File: config.mk
export PLATFORM = asap7
export DESIGN_NAME = fft_frame_arbiter_flat
export DESIGN_NICKNAME = d
export VERILOG_FILES = /design/src/rtl/fft_pkg.sv /design/src/rtl/fft_frame_arbiter_if.sv /design/src/rtl/rr_arb4.sv /design/src/rtl/fft_frame_arbiter.sv /design/src/flat_wrapper.sv
export SDC_FILE = /design/constraint.sdc
export NUM_CORES = 1
export LEC_CHECK = 0
export BUFFER_PORTS_ARGS = -buffer_cell BUFx4_ASAP7_75t_R
export CELL_PAD_IN_SITES_DETAIL_PLACEMENT = 0
export CELL_PAD_IN_SITES_GLOBAL_PLACEMENT = 1
export CORE_MARGIN = 1
export CORE_UTILIZATION = 32
export CORNER = TC
export CTS_CLUSTER_SIZE = 16
export DETAILED_ROUTE_END_ITERATION = 16
export PLACE_DENSITY_LB_ADDON = 0.1
export REMOVE_ABC_BUFFERS = 1
export SLEW_MARGIN = 0
export SYNTH_ARGS = -nofsm -noshare
export SYNTH_HDL_FRONTEND = slang
export SYNTH_HIERARCHICAL = 1
export SYNTH_MINIMUM_KEEP_SIZE = 0
export SYNTH_SLANG_ARGS = --single-unit
File: constraint.sdc
# times in ps, capacitances in fF
create_clock -name i_clk -period 400 [get_ports i_clk]
set_clock_uncertainty 10 [all_clocks]
set_input_delay 40 -clock i_clk [delete_from_list [all_inputs] [get_ports i_clk]]
set_output_delay 40 -clock i_clk [all_outputs]
set_load 0.5 [all_outputs]
File: src/rtl/fft_pkg.sv
// Shared definitions for the FFT frame arbiter: FSM state encoding and frame-length helper.
package fft_pkg;

    typedef enum logic [1:0] {
        ST_IDLE   = 2'd0,
        ST_GRANT  = 2'd1,
        ST_STREAM = 2'd2,
        ST_DONE   = 2'd3
    } state_t;

    localparam int NUM_SRC = 4;

    function automatic int nfft(input int size_buffer);
        return 1 << size_buffer;
    endfunction

endpackage

File: src/rtl/fft_frame_arbiter_if.sv
// Source-side and FFT-side handshake bundle of the frame arbiter.
interface fft_frame_arbiter_if #(
    parameter int DATA_FFT_SIZE = 16
) ();
    logic [3:0]                   i_req;
    logic [3:0]                   i_valid;
    logic [4*DATA_FFT_SIZE-1:0]   i_data_i;
    logic [4*DATA_FFT_SIZE-1:0]   i_data_q;
    logic [3:0]                   o_ready;
    logic [3:0]                   o_grant;
    logic                         i_fft_ready;
    logic                         o_fft_valid;
    logic [DATA_FFT_SIZE-1:0]     o_fft_data_i;
    logic [DATA_FFT_SIZE-1:0]     o_fft_data_q;
    logic [1:0]                   o_frame_src;
    logic                         o_frame_done;
    logic                         o_busy;

    // The arbiter side.
    modport slave (
        input  i_req, i_valid, i_data_i, i_data_q, i_fft_ready,
        output o_ready, o_grant, o_fft_valid, o_fft_data_i, o_fft_data_q,
               o_frame_src, o_frame_done, o_busy
    );

    // The sources plus FFT core side.
    modport master (
        output i_req, i_valid, i_data_i, i_data_q, i_fft_ready,
        input  o_ready, o_grant, o_fft_valid, o_fft_data_i, o_fft_data_q,
               o_frame_src, o_frame_done, o_busy
    );
endinterface

File: src/rtl/rr_arb4.sv
// Combinational 4-way round-robin pick: first set request after 'last', wrapping mod 4.
module rr_arb4 (
    input  logic [3:0] req,
    input  logic [1:0] last,
    output logic [3:0] gnt_onehot,
    output logic [1:0] gnt_idx,
    output logic       any
);
    logic [1:0] cand;

    // NOTE: every always_comb output gets a default first so no path can infer a latch.
    always_comb begin
        gnt_onehot = '0;
        gnt_idx    = '0;
        cand       = '0;
        any        = |req;
        // Scan from farthest to nearest so the nearest requester after 'last' wins.
        for (int k = 4; k >= 1; k--) begin
            cand = last + 2'(k);
            if (req[cand]) begin
                gnt_idx    = cand;
                gnt_onehot = 4'b0001 << cand;
            end
        end
    end
endmodule

File: src/rtl/fft_frame_arbiter.sv
// Grants whole NFFT-sample frames of one of four sources to a shared streaming FFT core.
module fft_frame_arbiter
    import fft_pkg::*;
#(
    parameter int SIZE_BUFFER   = 10,
    parameter int DATA_FFT_SIZE = 16
) (
    input logic                 i_clk,
    input logic                 i_reset,
    fft_frame_arbiter_if.slave  bus
);
    localparam int DW = DATA_FFT_SIZE;
    localparam logic [SIZE_BUFFER-1:0] CNT_LAST = SIZE_BUFFER'(nfft(SIZE_BUFFER) - 1);

    state_t                 state_q, state_d;
    logic [3:0]             grant_q, grant_d;
    logic [1:0]             src_q,   src_d;
    logic [1:0]             last_q,  last_d;
    logic [SIZE_BUFFER-1:0] cnt_q,   cnt_d;

    logic [3:0]    arb_onehot;
    logic [1:0]    arb_idx;
    logic          arb_any;
    logic          xfer;
    logic          fft_valid;
    logic [3:0]    ready;
    logic [DW-1:0] fft_data_i;
    logic [DW-1:0] fft_data_q;

    rr_arb4 u_rr_arb4 (
        .req        (bus.i_req),
        .last       (last_q),
        .gnt_onehot (arb_onehot),
        .gnt_idx    (arb_idx),
        .any        (arb_any)
    );

    // Only the granted source's slice is ever selected, so X elsewhere cannot leak.
    assign xfer = (state_q == ST_STREAM) && bus.i_valid[src_q] && bus.i_fft_ready;

    always_comb begin
        state_d    = state_q;
        grant_d    = grant_q;
        src_d      = src_q;
        last_d     = last_q;
        cnt_d      = cnt_q;
        fft_valid  = 1'b0;
        ready      = '0;
        fft_data_i = '0;
        fft_data_q = '0;
        case (state_q)
            ST_IDLE: begin
                if (arb_any) begin
                    grant_d = arb_onehot;
                    src_d   = arb_idx;
                    state_d = ST_GRANT;
                end
            end
            ST_GRANT: state_d = ST_STREAM;
            ST_STREAM: begin
                fft_valid     = bus.i_valid[src_q];
                ready[src_q]  = bus.i_fft_ready;
                fft_data_i    = bus.i_data_i[src_q*DW +: DW];
                fft_data_q    = bus.i_data_q[src_q*DW +: DW];
                if (xfer) begin
                    if (cnt_q == CNT_LAST) begin
                        cnt_d   = '0;
                        last_d  = src_q;
                        grant_d = '0;
                        state_d = ST_DONE;
                    end else begin
                        cnt_d = cnt_q + 1'b1;
                    end
                end
            end
            ST_DONE: state_d = ST_IDLE;
            default: state_d = ST_IDLE;
        endcase
    end

    // NOTE: state registers use non-blocking assignments so all flops update from pre-edge values.
    always_ff @(posedge i_clk) begin
        if (i_reset) begin
            state_q <= ST_IDLE;
            grant_q <= '0;
            src_q   <= '0;
            last_q  <= 2'd3;
            cnt_q   <= '0;
        end else begin
            state_q <= state_d;
            grant_q <= grant_d;
            src_q   <= src_d;
            last_q  <= last_d;
            cnt_q   <= cnt_d;
        end
    end

    assign bus.o_ready      = ready;
    assign bus.o_grant      = grant_q;
    assign bus.o_fft_valid  = fft_valid;
    assign bus.o_fft_data_i = fft_data_i;
    assign bus.o_fft_data_q = fft_data_q;
    assign bus.o_frame_src  = src_q;
    assign bus.o_frame_done = (state_q == ST_DONE);
    assign bus.o_busy       = (state_q == ST_GRANT) || (state_q == ST_STREAM);
endmodule

File: src/flat_wrapper.sv
// flat-port wrapper written by rule: the top's interface ports become plain ports
module fft_frame_arbiter_flat import fft_pkg::*;
#(
    parameter int SIZE_BUFFER   = 10,
    parameter int DATA_FFT_SIZE = 16
)
  (i_clk, i_reset, bus_i_req, bus_i_valid, bus_i_data_i, bus_i_data_q, bus_i_fft_ready, bus_o_ready, bus_o_grant, bus_o_fft_valid, bus_o_fft_data_i, bus_o_fft_data_q, bus_o_frame_src, bus_o_frame_done, bus_o_busy);
  fft_frame_arbiter_if #(.DATA_FFT_SIZE(DATA_FFT_SIZE)) bus_i ();
  input logic i_clk;
  input logic i_reset;
  input wire logic [$bits(bus_i.i_req)-1:0] bus_i_req;
  input wire logic [$bits(bus_i.i_valid)-1:0] bus_i_valid;
  input wire logic [$bits(bus_i.i_data_i)-1:0] bus_i_data_i;
  input wire logic [$bits(bus_i.i_data_q)-1:0] bus_i_data_q;
  input wire logic [$bits(bus_i.i_fft_ready)-1:0] bus_i_fft_ready;
  output wire logic [$bits(bus_i.o_ready)-1:0] bus_o_ready;
  output wire logic [$bits(bus_i.o_grant)-1:0] bus_o_grant;
  output wire logic [$bits(bus_i.o_fft_valid)-1:0] bus_o_fft_valid;
  output wire logic [$bits(bus_i.o_fft_data_i)-1:0] bus_o_fft_data_i;
  output wire logic [$bits(bus_i.o_fft_data_q)-1:0] bus_o_fft_data_q;
  output wire logic [$bits(bus_i.o_frame_src)-1:0] bus_o_frame_src;
  output wire logic [$bits(bus_i.o_frame_done)-1:0] bus_o_frame_done;
  output wire logic [$bits(bus_i.o_busy)-1:0] bus_o_busy;
  assign bus_i.i_req = bus_i_req;
  assign bus_i.i_valid = bus_i_valid;
  assign bus_i.i_data_i = bus_i_data_i;
  assign bus_i.i_data_q = bus_i_data_q;
  assign bus_i.i_fft_ready = bus_i_fft_ready;
  assign bus_o_ready = bus_i.o_ready;
  assign bus_o_grant = bus_i.o_grant;
  assign bus_o_fft_valid = bus_i.o_fft_valid;
  assign bus_o_fft_data_i = bus_i.o_fft_data_i;
  assign bus_o_fft_data_q = bus_i.o_fft_data_q;
  assign bus_o_frame_src = bus_i.o_frame_src;
  assign bus_o_frame_done = bus_i.o_frame_done;
  assign bus_o_busy = bus_i.o_busy;
  fft_frame_arbiter #(.SIZE_BUFFER(SIZE_BUFFER), .DATA_FFT_SIZE(DATA_FFT_SIZE)) u_core (.i_clk(i_clk), .i_reset(i_reset), .bus(bus_i));
endmodule
Yosys cells after proc, flatten, opt, wreduce, memory -nomap -nowiden:

Index checks and enable logic that the tools add are counted.
W data, S select, Z words.

* eq/ne operators: 7
* reduce and logical (&&, ||, !) cells: 12
* bitwise logic cells: 1
* mux-type cells: 33
* shift-type cells: 6
* magnitude comparators: 6
* add/subtract/negate cells: 4

Operator list (count)
* $shiftx A64 B7 Y16: 2
* $mux W16: 2
* $mux W4: 8
* $shl A1 B2 Y4 const A: 4
* $lt A2 B3 Y1 const B: 5
* $mux W2: 7
* $add A10 B1 Y10 const B: 1
* $bmux W1 S2: 5
* $eq A10 B10 Y1 const B: 1
* $mux W10: 1
* $pmux W2 S4: 1
* $pmux W4 S2: 1
* $mux W1: 7
* $reduce_and A3 Y1: 2
* $add A2 B2 Y2 const B: 2
* $and A4 B4 Y4: 1
* $eq A2 B2 Y1 const B: 2
* $ne A2 B1 Y1 const B: 2
* $reduce_and A2 Y1: 2
* $reduce_and A4 Y1: 1
* $reduce_or A4 Y1: 1
* $logic_and A1 B1 Y1: 3
* $add A2 B1 Y2 const B: 1
* $demux W1 S2: 1
* 6 further kinds: 6

* bits of input ports: 139
* output and inout port bits: 45
* register bits: 20
* word-level logic and storage cells: 74

Depth between registers and ports, before layout:

Gate-level depths: netlist of run 1.

* depth after elaboration: 8
* gate-level depth with buffers: 8
* mapped depth without buffers: 7

Cells and area by module:

The synthesis of run 1 kept the hierarchy.

By module, submodules not included
* fft_frame_arbiter: area each 34.832 sq um, cells an instance 339, seq. area each 5.832 sq um, times used 1
* rr_arb4: area each 3.251 sq um, cells an instance 33, seq. area each 0.000 sq um, times used 1

Worst setup path before layout of run 1:

OpenSTA, ideal clock, no wires.

* path kind: register -> register
* from: reg u_core.src_q[1], in the netlist u_core/bus.o_frame_src[1]
* to: reg u_core.cnt_q[7]
* cell stages (with the launch flop): 8
* data required time: 368.8 ps
* data arrival time: 270.8 ps
* setup time: 21.2 ps
* slack: 98.0 ps
* buffers on the path: 2
* period minus slack after synthesis: 302.0 ps
* path through: DFFHQNx1 > BUFx3 > INVx3 > OA211x2 > BUFx2 > OR4x1 > OR5x1 > OAI21x1

* longest elaborated chain between the ends: 5

Ends and longest elaborated chain
* start, declared: line fft_frame_arbiter.sv:17 `logic [1:0] src_q, src_d;`
* start signal, assigned: line fft_frame_arbiter.sv:92 `src_q <= src_d;`
* $bmux W1 S2: line fft_frame_arbiter.sv:39 `assign xfer = (state_q == ST_STREAM) && bus.i_valid[src_q] && bus.i_fft_ready;`
* $mux W1 (implied by the code): line fft_frame_arbiter.sv:39
* $logic_and A1 B1 Y1 (2 in a row): line fft_frame_arbiter.sv:39
* $reduce_and A2 Y1 (no line)
* end signal, assigned: line fft_frame_arbiter.sv:94 `cnt_q <= cnt_d;`
* end, declared: line fft_frame_arbiter.sv:19 `logic [SIZE_BUFFER-1:0] cnt_q, cnt_d;`

Every way passes these cells. The select of a mux whose other input is x is not followed.
A chain may end at the register's enable or synchronous reset.

Worst setup path after layout of run 1:

* from: reg u_core.src_q[0], in the netlist u_core/bus.o_frame_src[0]
* to: out bus_o_fft_data_q[4]

* longest elaborated chain between the ends: 2

Ends and longest elaborated chain
* $shiftx A64 B7 Y16: line fft_frame_arbiter.sv:64 `fft_data_q = bus.i_data_q[src_q*DW +: DW];`
* $mux W16: line fft_frame_arbiter.sv:51 `case (state_q)`
* end, declared: line flat_wrapper.sv:20 `output wire logic [$bits(bus_i.o_fft_data_q)-1:0] bus_o_fft_data_q;`

Every way passes these cells.

==> flow_summary.yaml, run 1 <==
status:
  status: "completed"
critical_path:
  worstPathCellList: "BUFx3 -> AND2x2 -> AO21x1 -> OR2x2 -> OA211x2 -> BUFx4"
  worst_path_largest_cell_delay_ps: 67
  endpoint_kind: "primary output"
  rrSetupSlack_ps: 67
  slowest_stage: "DFFHQNx2"
  timing.rr.end: "u_core/state_q[0]"
  cp_top_family: "buffers and inverters"
  path_class: "register to primary output"
  worstReg2RegStart: "u_core/cnt_q[5]"
  cp-start-kind: "register"
  cp.required_ps: 350
  cp.arrival_ps: 331
  cp_max_fo: 51
  crit_buf_inv: 2
  r2r_cells: 5
logic_synthesis:
  netlist_area_um2: 38.08
  synth.yosys.seq_area_share_pct: 15.31
  synthArstFlopShare_pct: 0
  synth_top_area_share_pct: 16.77
  synth_cells: 372
  yosys.area.top_type: "AND2x2"
  synth_area_leaders: "AND2x2 (17%), AO21x1 (16%), DFFHQNx1 (15%), OA211x2 (11%), OR2x2 (8.3%)"
  synth_warnings: 34
  synth_seq_cells: 20
  synth.distinct_cells: 33
  syn_avg_cell_area_um2: 0.1024
  synth_ff_type: "DFFHQNx1"
final_layout:
  final_common_cell: "BUFx4"
  fillers: 664
  antenna_cells: 0
  layout-drive-gt1-share_pct: 69.25
  nNetsFinal: 670
  multi_input_area_um2: 28.26
  finalNonFillerCells: 610
  layout_common_cells: "BUFx4 (186), AND2x2 (73), AO21x1 (68)"
  syn2layout_area_growth_pct: 50.54
  seq_area_um2: 5.847
  utilization_pct: 48.91
power:
  p_total_uw: 324.9
  p_leak_nw: 60.54
  power_density_nw_per_um2: 5667
  irDropWorstVdd_mv: 2.851
route:
  drc: 0
  viasPerCell: 6.407
  drt_iter0_drc: 77
  ant_nets: 0
  wl_m2_um: 485
  wl_per_cell_um: 2.080
  wl_um: 1269
  wl_m3_um: 544
  drt_first_pass_iters: 3
  num_vias: 3908
  wl_m4_um: 133
floorplanning:
  core_area_um2: 117.2
  dieArea_um2: 166.6
  boundaryPins: 184
  start_util_pct: 32.49
  die_h_um: 12.91
  std_cell_rows: 40
  die_w_um: 12.91
sta:
  period_needed_ps: 381.1
  setup_viol_count_final: 0
  fin_crit_sh_pct: 95.27
  fmax_ghz: 2.624
  worstMarginPinSlew_ps: 129.4
  setup_ws_ps: 18.91
  rsz0062_at_grt: "no"
  hold_violations: 0
  slew_viol_final: 0
  relSlewSlack_pct: 59.57
  timing.hold.ws_ps: 1.089
worst_hold_path:
  hold_end: "u_core/cnt_q[1]"
  hold-path-cell-count: 2
  hp-start: "i_reset"
  hold_path.class: "input port to register"
global_route:
  gr-usage-m2_pct: 20.16
  grt_pass1_wl_um: 1931
  track_usage_pct: 8.893
  grt_max_degree: 52
  grt_util_m4_pct: 3.223
  grt_pass1_vias: 3811
  overflow: 0
  use_m3_pct: 16.49
  grt.busiest_layer: "M2"
clocking:
  numCtsBuffers: 3
  clock_latency_ps: 52
  cts_buffer_depth: 2
  cts.clk_slew.worst_paths_ps: 21
  cts_setup_buffers: 0
  clock-sinks: 20
  cts_tree: "built"
  hold_buffers: 0
  cts_root_buf: "BUFx4"
  cts_resized: 0
  htreeDepth: 1
placed_design:
  place_ws_ps: 63.72
  port_buffers: 183
  dp.cells: 606
  gp_congestion: 0.5579
  dp_hpwl_um: 987.7
run:
  maxCapViolations: 0
-- through the flow --
stage | cell area, um^2 | setup TNS (ps)
3_5_place_dp | 56.95 | 0
4_1_cts | 57.33 | 0
2_1_floorplan | 35.27 | -6959
3_3_place_gp | 56.95 | 0
6_report | 57.33 | 0
5_1_grt | 57.33 | 0
-- cell families (layout without fill, tap and decap cells) --
family,Yosys count,in the layout,share of synthesized area (%)
AND/OR/NAND/NOR,158,158,37.63
AO/OA/AOI/OAI,128,128,34.04
buffers and inverters,60,218,10.49
XOR/XNOR,6,6,2.527
flip-flops,20,20,15.31
-- layer usage --
metal	part of all wire, %	vias up
M5	8.3	0
M6	0	0
M2	38	1932
M4	10	98
M3	43	278
M1	-	1600
M7	0	-
-- where the power goes --
group	total, mW	switching [mW]	internal, mW
clock network	0.0335	0.0175	0.0161
registers	0.0689	0.00411	0.0648
logic	0.222	0.0842	0.138
-- final cells by class --
class | count | share of cell area, %
inverter | 25 | 2.085
tap | 80 | 4.069
timing repair buffer | 189 | 33.70
multi-input combinational | 292 | 49.29
sequential | 20 | 10.20
clock buffer | 4 | 0.6612
-- synth_stat cells (all sizes together), types with 2 or more instances --
cell	count
AND2	73
AND3	9
AND4	8
AO21	74
AO22	2
BUF	35
DFFHQN	20
INV	25
NAND2	10
NOR2	4
OA21	6
OA211	36
OAI21	5
OR2	36
OR3	7
OR4	7
OR5	3
XOR2	5
-- state kept, by name, indices dropped and copies added, names as in the netlist --
signal	flops
u_core/bus.o_frame_src	2
u_core/bus.o_grant	4
u_core/cnt_q	10
u_core/last_q	2
u_core/state_q	2
-- how the worst max path moves through the flow --
stage                     slack, ps                   end  depth (start not counted)                 startpoint
after floorplan                -197   bus_o_fft_data_i[0]                          4  u_core/bus.o_frame_src[0]
after global placement           66     u_core/state_q[0]                          5            u_core/cnt_q[5]
after detailed placement         64     u_core/state_q[0]                          5            u_core/cnt_q[5]
after CTS                        19  bus_o_fft_data_q[14]                          6  u_core/bus.o_frame_src[0]
after global routing              8   bus_o_fft_data_i[4]                          6  u_core/bus.o_frame_src[0]
final                            19   bus_o_fft_data_q[4]                          6  u_core/bus.o_frame_src[0]
(Power assumes the default switching activity.)
==> inputs of run 2 (changes only) <==
- GPL_TIMING_DRIVEN: not set -> 0
==> flow_summary.yaml, run 2 (synthesized netlist as in run 1, its figures left out) <==
sta:
  setup_viol_count_final: 0
  rsz0062_at_grt: "no"
  timing.hold.ws_ps: 14.93
  relSlewSlack_pct: 60.00
  slew_viol_final: 0
  period_needed_ps: 389.6
  finalSetupTns_ps: 0
  worstMarginPinSlew_ps: 128.0
  fmax_ghz: 2.567
  hold_violations: 0
  fin_crit_sh_pct: 97.39
clocking:
  clock-sinks: 20
  cts.clk_slew.worst_paths_ps: 22
  cts_buffer_depth: 2
  cts_root_buf: "BUFx4"
  htreeDepth: 1
  cts_tree: "built"
  numCtsBuffers: 3
  clock_latency_ps: 51
critical_path:
  endpoint_kind: "primary output"
  timing.rr.end: "u_core/state_q[0]"
  worstPathCellList: "BUFx16f -> CKINVDCx10 -> BUFx12f -> BUFx12f -> AO21x1 -> OR2x2 -> OA211x2 -> BUFx4"
  critical_path.endpoint: "bus_o_fft_data_i[0]"
  cp.arrival_ps: 340
  slowest_stage: "DFFHQNx3"
  r2r_cells: 5
  rrSetupSlack_ps: 25
  path_common_cell: "BUFx12f"
  startpoint: "u_core/bus.o_frame_src[0]"
  cp_max_fo: 28
  worst_path_largest_cell_delay_ps: 72
  worstReg2RegStart: "u_core/bus.o_frame_src[1]"
  crit_cells: 8
  cp.required_ps: 350
  cp_top_family: "buffers and inverters"
  cp-start-kind: "register"
  crit_buf_inv: 5
  path_class: "register to primary output"
route:
  highest_layer: "M5"
  drt_first_pass_iters: 3
  wl_per_cell_um: 2.116
  drc: 0
  viasPerCell: 6.511
  drt_iter0_drc: 44
  wl_um: 1297
  num_vias: 3991
  wl_m2_um: 512
  wl_m4_um: 114
  wl_m3_um: 563
  ant_nets: 0
floorplanning:
  die_w_um: 12.91
  core_area_um2: 117.2
  std_cell_rows: 40
  boundaryPins: 184
  start_util_pct: 32.49
  die_h_um: 12.91
  dieArea_um2: 166.6
final_layout:
  nNetsFinal: 673
  largest_reg_flops: 10
  layout-drive-gt1-share_pct: 69.79
  syn2layout_area_growth_pct: 53.90
  finalNonFillerCells: 613
  regMostFlops: "u_core/cnt_q"
  final_common_cell: "BUFx4"
  fin_area_um2: 58.61
  layout_common_cells: "BUFx4 (186), AND2x2 (73), AO21x1 (68)"
  antenna_cells: 0
run:
  maxCapViolations: 0
placed_design:
  dp.cells: 603
  placed_area_um2: 57.15
  gp_congestion: 0.5554
  dp_hpwl_um: 980.2
  port_buffers: 183
status:
  status: "completed"
worst_hold_path:
  hold-path-cell-count: 3
  hold_path.class: "input port to register"
global_route:
  track_usage_pct: 8.922
  grt_pass1_vias: 3795
  overflow: 0
  grt_pass1_wl_um: 1924
  grt_max_degree: 43
power:
  p_total_uw: 338.7
  irDropWorstVdd_mv: 2.380
  p_leak_nw: 63.01
  power_density_nw_per_um2: 5779
[run 2: changes by cell type in the layout (fill, tap and decap cells not counted), sizes merged]
cell     delta
INV         -1
CKINVDC     +1
BUF         +3
[run 2: how the worst min path moves through the flow]
stage | startpoint | end
floorplan | i_reset | u_core/cnt_q[1]
finish | i_reset | u_core/cnt_q[1]
global route | i_reset | u_core/cnt_q[1]
CTS | i_reset | u_core/cnt_q[1]
global placement | i_reset | u_core/cnt_q[1]
detailed placement | i_reset | u_core/cnt_q[1]
[run 2: area by class of cell]
cell class	instances	area, um^2
inverter	25	1.502
multi-input combinational	292	28.27
timing repair buffer	192	20.24
tap	80	2.333
fill	700	58.61
clock buffer	4	0.3791
sequential	20	5.890
[run 2: layer usage]
| layer | GRT usage [%] | vias up |
|---|---|---|
| M1 | - | 1606 |
| M2 | 19.77 | 1998 |
| M7 | 0 | - |
| M5 | 4.472 | 0 |
| M4 | 2.646 | 108 |
| M6 | 0 | 0 |
| M3 | 16.92 | 279 |
[run 2: what timing repair did]
action / 4_1_cts / 5_1_grt
setup endpoints to repair: 54 / 21
cloned: 0 / 1
hold buffers: 1 / 0
resized for setup: 5 / 7
endpoints found under the hold margin: 1 / 0
setup buffers: 3 / 1
[run 2: worst min-delay path, stage by stage]
cell and delay [ps]:
BUFx2 13, BUFx4 26, NOR2x1 12
[run 2: power breakdown]
part	internal (mW)	leakage (nW)	switching, mW
registers	0.0654	4.61	0.00765
logic	0.147	58.0	0.0851
clock network	0.0161	0.426	0.0177
[run 2: metrics by stage]
stage	setup WS [ps]	utilization, %
global route	0.009492	50.00
floorplan	-197.1	-
global placement	-382.5	48.01
finish	10.44	50.00
CTS	1.993	49.53
detailed placement	-122.5	48.76
==> inputs of run 3 (changes only) <==
- BUFFER_PORTS_ARGS: -buffer_cell BUFx4_ASAP7_75t_R -> not set
- CORE_UTILIZATION: 32 -> 45
- DONT_BUFFER_PORTS: not set -> 1
==> flow_summary.yaml, run 3 (synthesized netlist as in run 1, its figures left out) <==
global_route:
  grt_pass1_vias: 3003
  track_usage_pct: 8.551
  overflow: 0
  grt_max_degree: 45
  grt_pass1_wl_um: 1406
sta:
  hold_violations: 0
  setup_viol_count_final: 0
  period_needed_ps: 386.5
  fmax_ghz: 2.587
  fin_crit_sh_pct: 96.62
  worstMarginPinSlew_ps: 119.0
  relSlewSlack_pct: 62.82
  rsz0062_at_grt: "no"
  slew_viol_final: 0
  setup_ws_ps: 13.50
route:
  drt_first_pass_iters: 3
  drt_iter0_drc: 61
  ant_nets: 0
  wl_per_cell_um: 2.287
  wl_m3_um: 397
  wl_m2_um: 322
  wl_m4_um: 119
  num_vias: 3133
  wl_um: 947
  viasPerCell: 7.568
  highest_layer: "M5"
  drc: 0
worst_hold_path:
  hp-start: "i_reset"
  hold_end: "u_core/last_q[0]"
  hold-path-cell-count: 2
  hold_path.class: "input port to register"
clocking:
  cts_root_buf: "BUFx2"
  cts_buffer_depth: 2
  numCtsBuffers: 3
  clock-sinks: 20
  cts_tree: "built"
  htreeDepth: 1
  clock_latency_ps: 47
  cts.clk_slew.worst_paths_ps: 36
critical_path:
  cp.required_ps: 429
  rrSetupSlack_ps: 14
  endpoint_kind: "register"
  r2r_cells: 5
  cp.arrival_ps: 415
  path_class: "register to register"
  cp-start-kind: "register"
  timing.rr.end: "u_core/state_q[0]"
  worstReg2RegStart: "u_core/bus.o_frame_src[1]"
  cp_max_fo: 37
floorplanning:
  boundaryPins: 184
  core_area_um2: 81.31
  die_w_um: 11.20
  start_util_pct: 46.84
  dieArea_um2: 125.4
  std_cell_rows: 33
  die_h_um: 11.20
final_layout:
  finalNonFillerCells: 414
  nNetsFinal: 488
  final_common_cell: "AND2x2"
  regMostFlops: "u_core/cnt_q"
  antenna_cells: 0
  utilization_pct: 47.68
  syn2layout_area_growth_pct: 1.799
  largest_reg_flops: 10
  layout_common_cells: "AND2x2 (73), AO21x1 (68), OR2x2 (36), OA211x2 (36), INVx1 (22)"
  layout-drive-gt1-share_pct: 53.45
placed_design:
  dp.cells: 405
  place_ws_ps: -103.8
  dp_hpwl_um: 719.3
  port_buffers: 0
  gp_congestion: 0.5300
run:
  maxCapViolations: 0
power:
  irDropWorstVdd_mv: 1.641
  p_leak_nw: 36.22
  power_density_nw_per_um2: 6717
status:
  status: "completed"
==> run 3: cell types whose count changed in the layout (fill, tap and decap cells not counted), sizes merged <==
cell / change
CKINVDC: -1
BUF: -185
INV: +1
==> run 3: layout make-up <==
type | count | area, um^2
fill | 464 | 42.54
multi-input combinational | 292 | 28.26
sequential | 20 | 5.876
tap | 66 | 1.925
inverter | 25 | 1.210
timing repair buffer | 7 | 1.166
clock buffer | 4 | 0.3353
==> run 3: timing repair <==
action                     in CTS  in global routing
hold buffers                    2                  0
hold endpoints to repair        5                  0
setup buffers                   3                  0
gates cloned                    0                  0
gates resized for setup         2                  1
setup endpoints to repair      50                  6
==> run 3: critical path, stage by stage, from the launching register on <==
cell      delay [ps]
DFFHQNx3          96
INVx3             50
OA211x2           72
OR5x1             81
NAND2x2           31
AND2x2            26
==> run 3: worst max path at each step <==
stage	from	to	slack, ps
2_1_floorplan	u_core/bus.o_frame_src[0]	bus_o_fft_data_i[0]	-197
3_3_place_gp	u_core/bus.o_frame_src[0]	bus_o_fft_data_i[5]	-324
3_5_place_dp	u_core/bus.o_frame_src[1]	u_core/state_q[0]	-104
4_1_cts	u_core/bus.o_frame_src[0]	bus_o_fft_data_i[5]	18
5_1_grt	u_core/bus.o_frame_src[1]	u_core/state_q[0]	3
6_report	u_core/bus.o_frame_src[1]	u_core/state_q[0]	14
==> run 3: stage by stage <==
stage	hold WS (ps)	cell area, um^2	TNS (ps)	power, mW
floorplan	27.14	35.27	-6959	0.2096
global placement	28.16	37.19	-12550	0.2265
detailed placement	28.33	37.86	-1387	0.2295
CTS	9.849	38.75	0	0.2616
global route	8.235	38.77	0	0.2714
finish	9.458	38.77	0	0.2604
==> run 3: power by group <==
| group | internal (mW) | switching, mW |
|---|---|---|
| registers | 0.0649 | 0.00697 |
| clock network | 0.0123 | 0.0184 |
| logic | 0.0890 | 0.0687 |
| total | 0.166 | 0.0941 |
==> run 3: layer usage <==
metal | up-vias | global-route usage, %
M1 | 1236 | -
M2 | 1528 | 18.86
M3 | 255 | 15.39
M4 | 114 | 2.532
M5 | 0 | 5.327
M6 | 0 | 0
M7 | - | 0
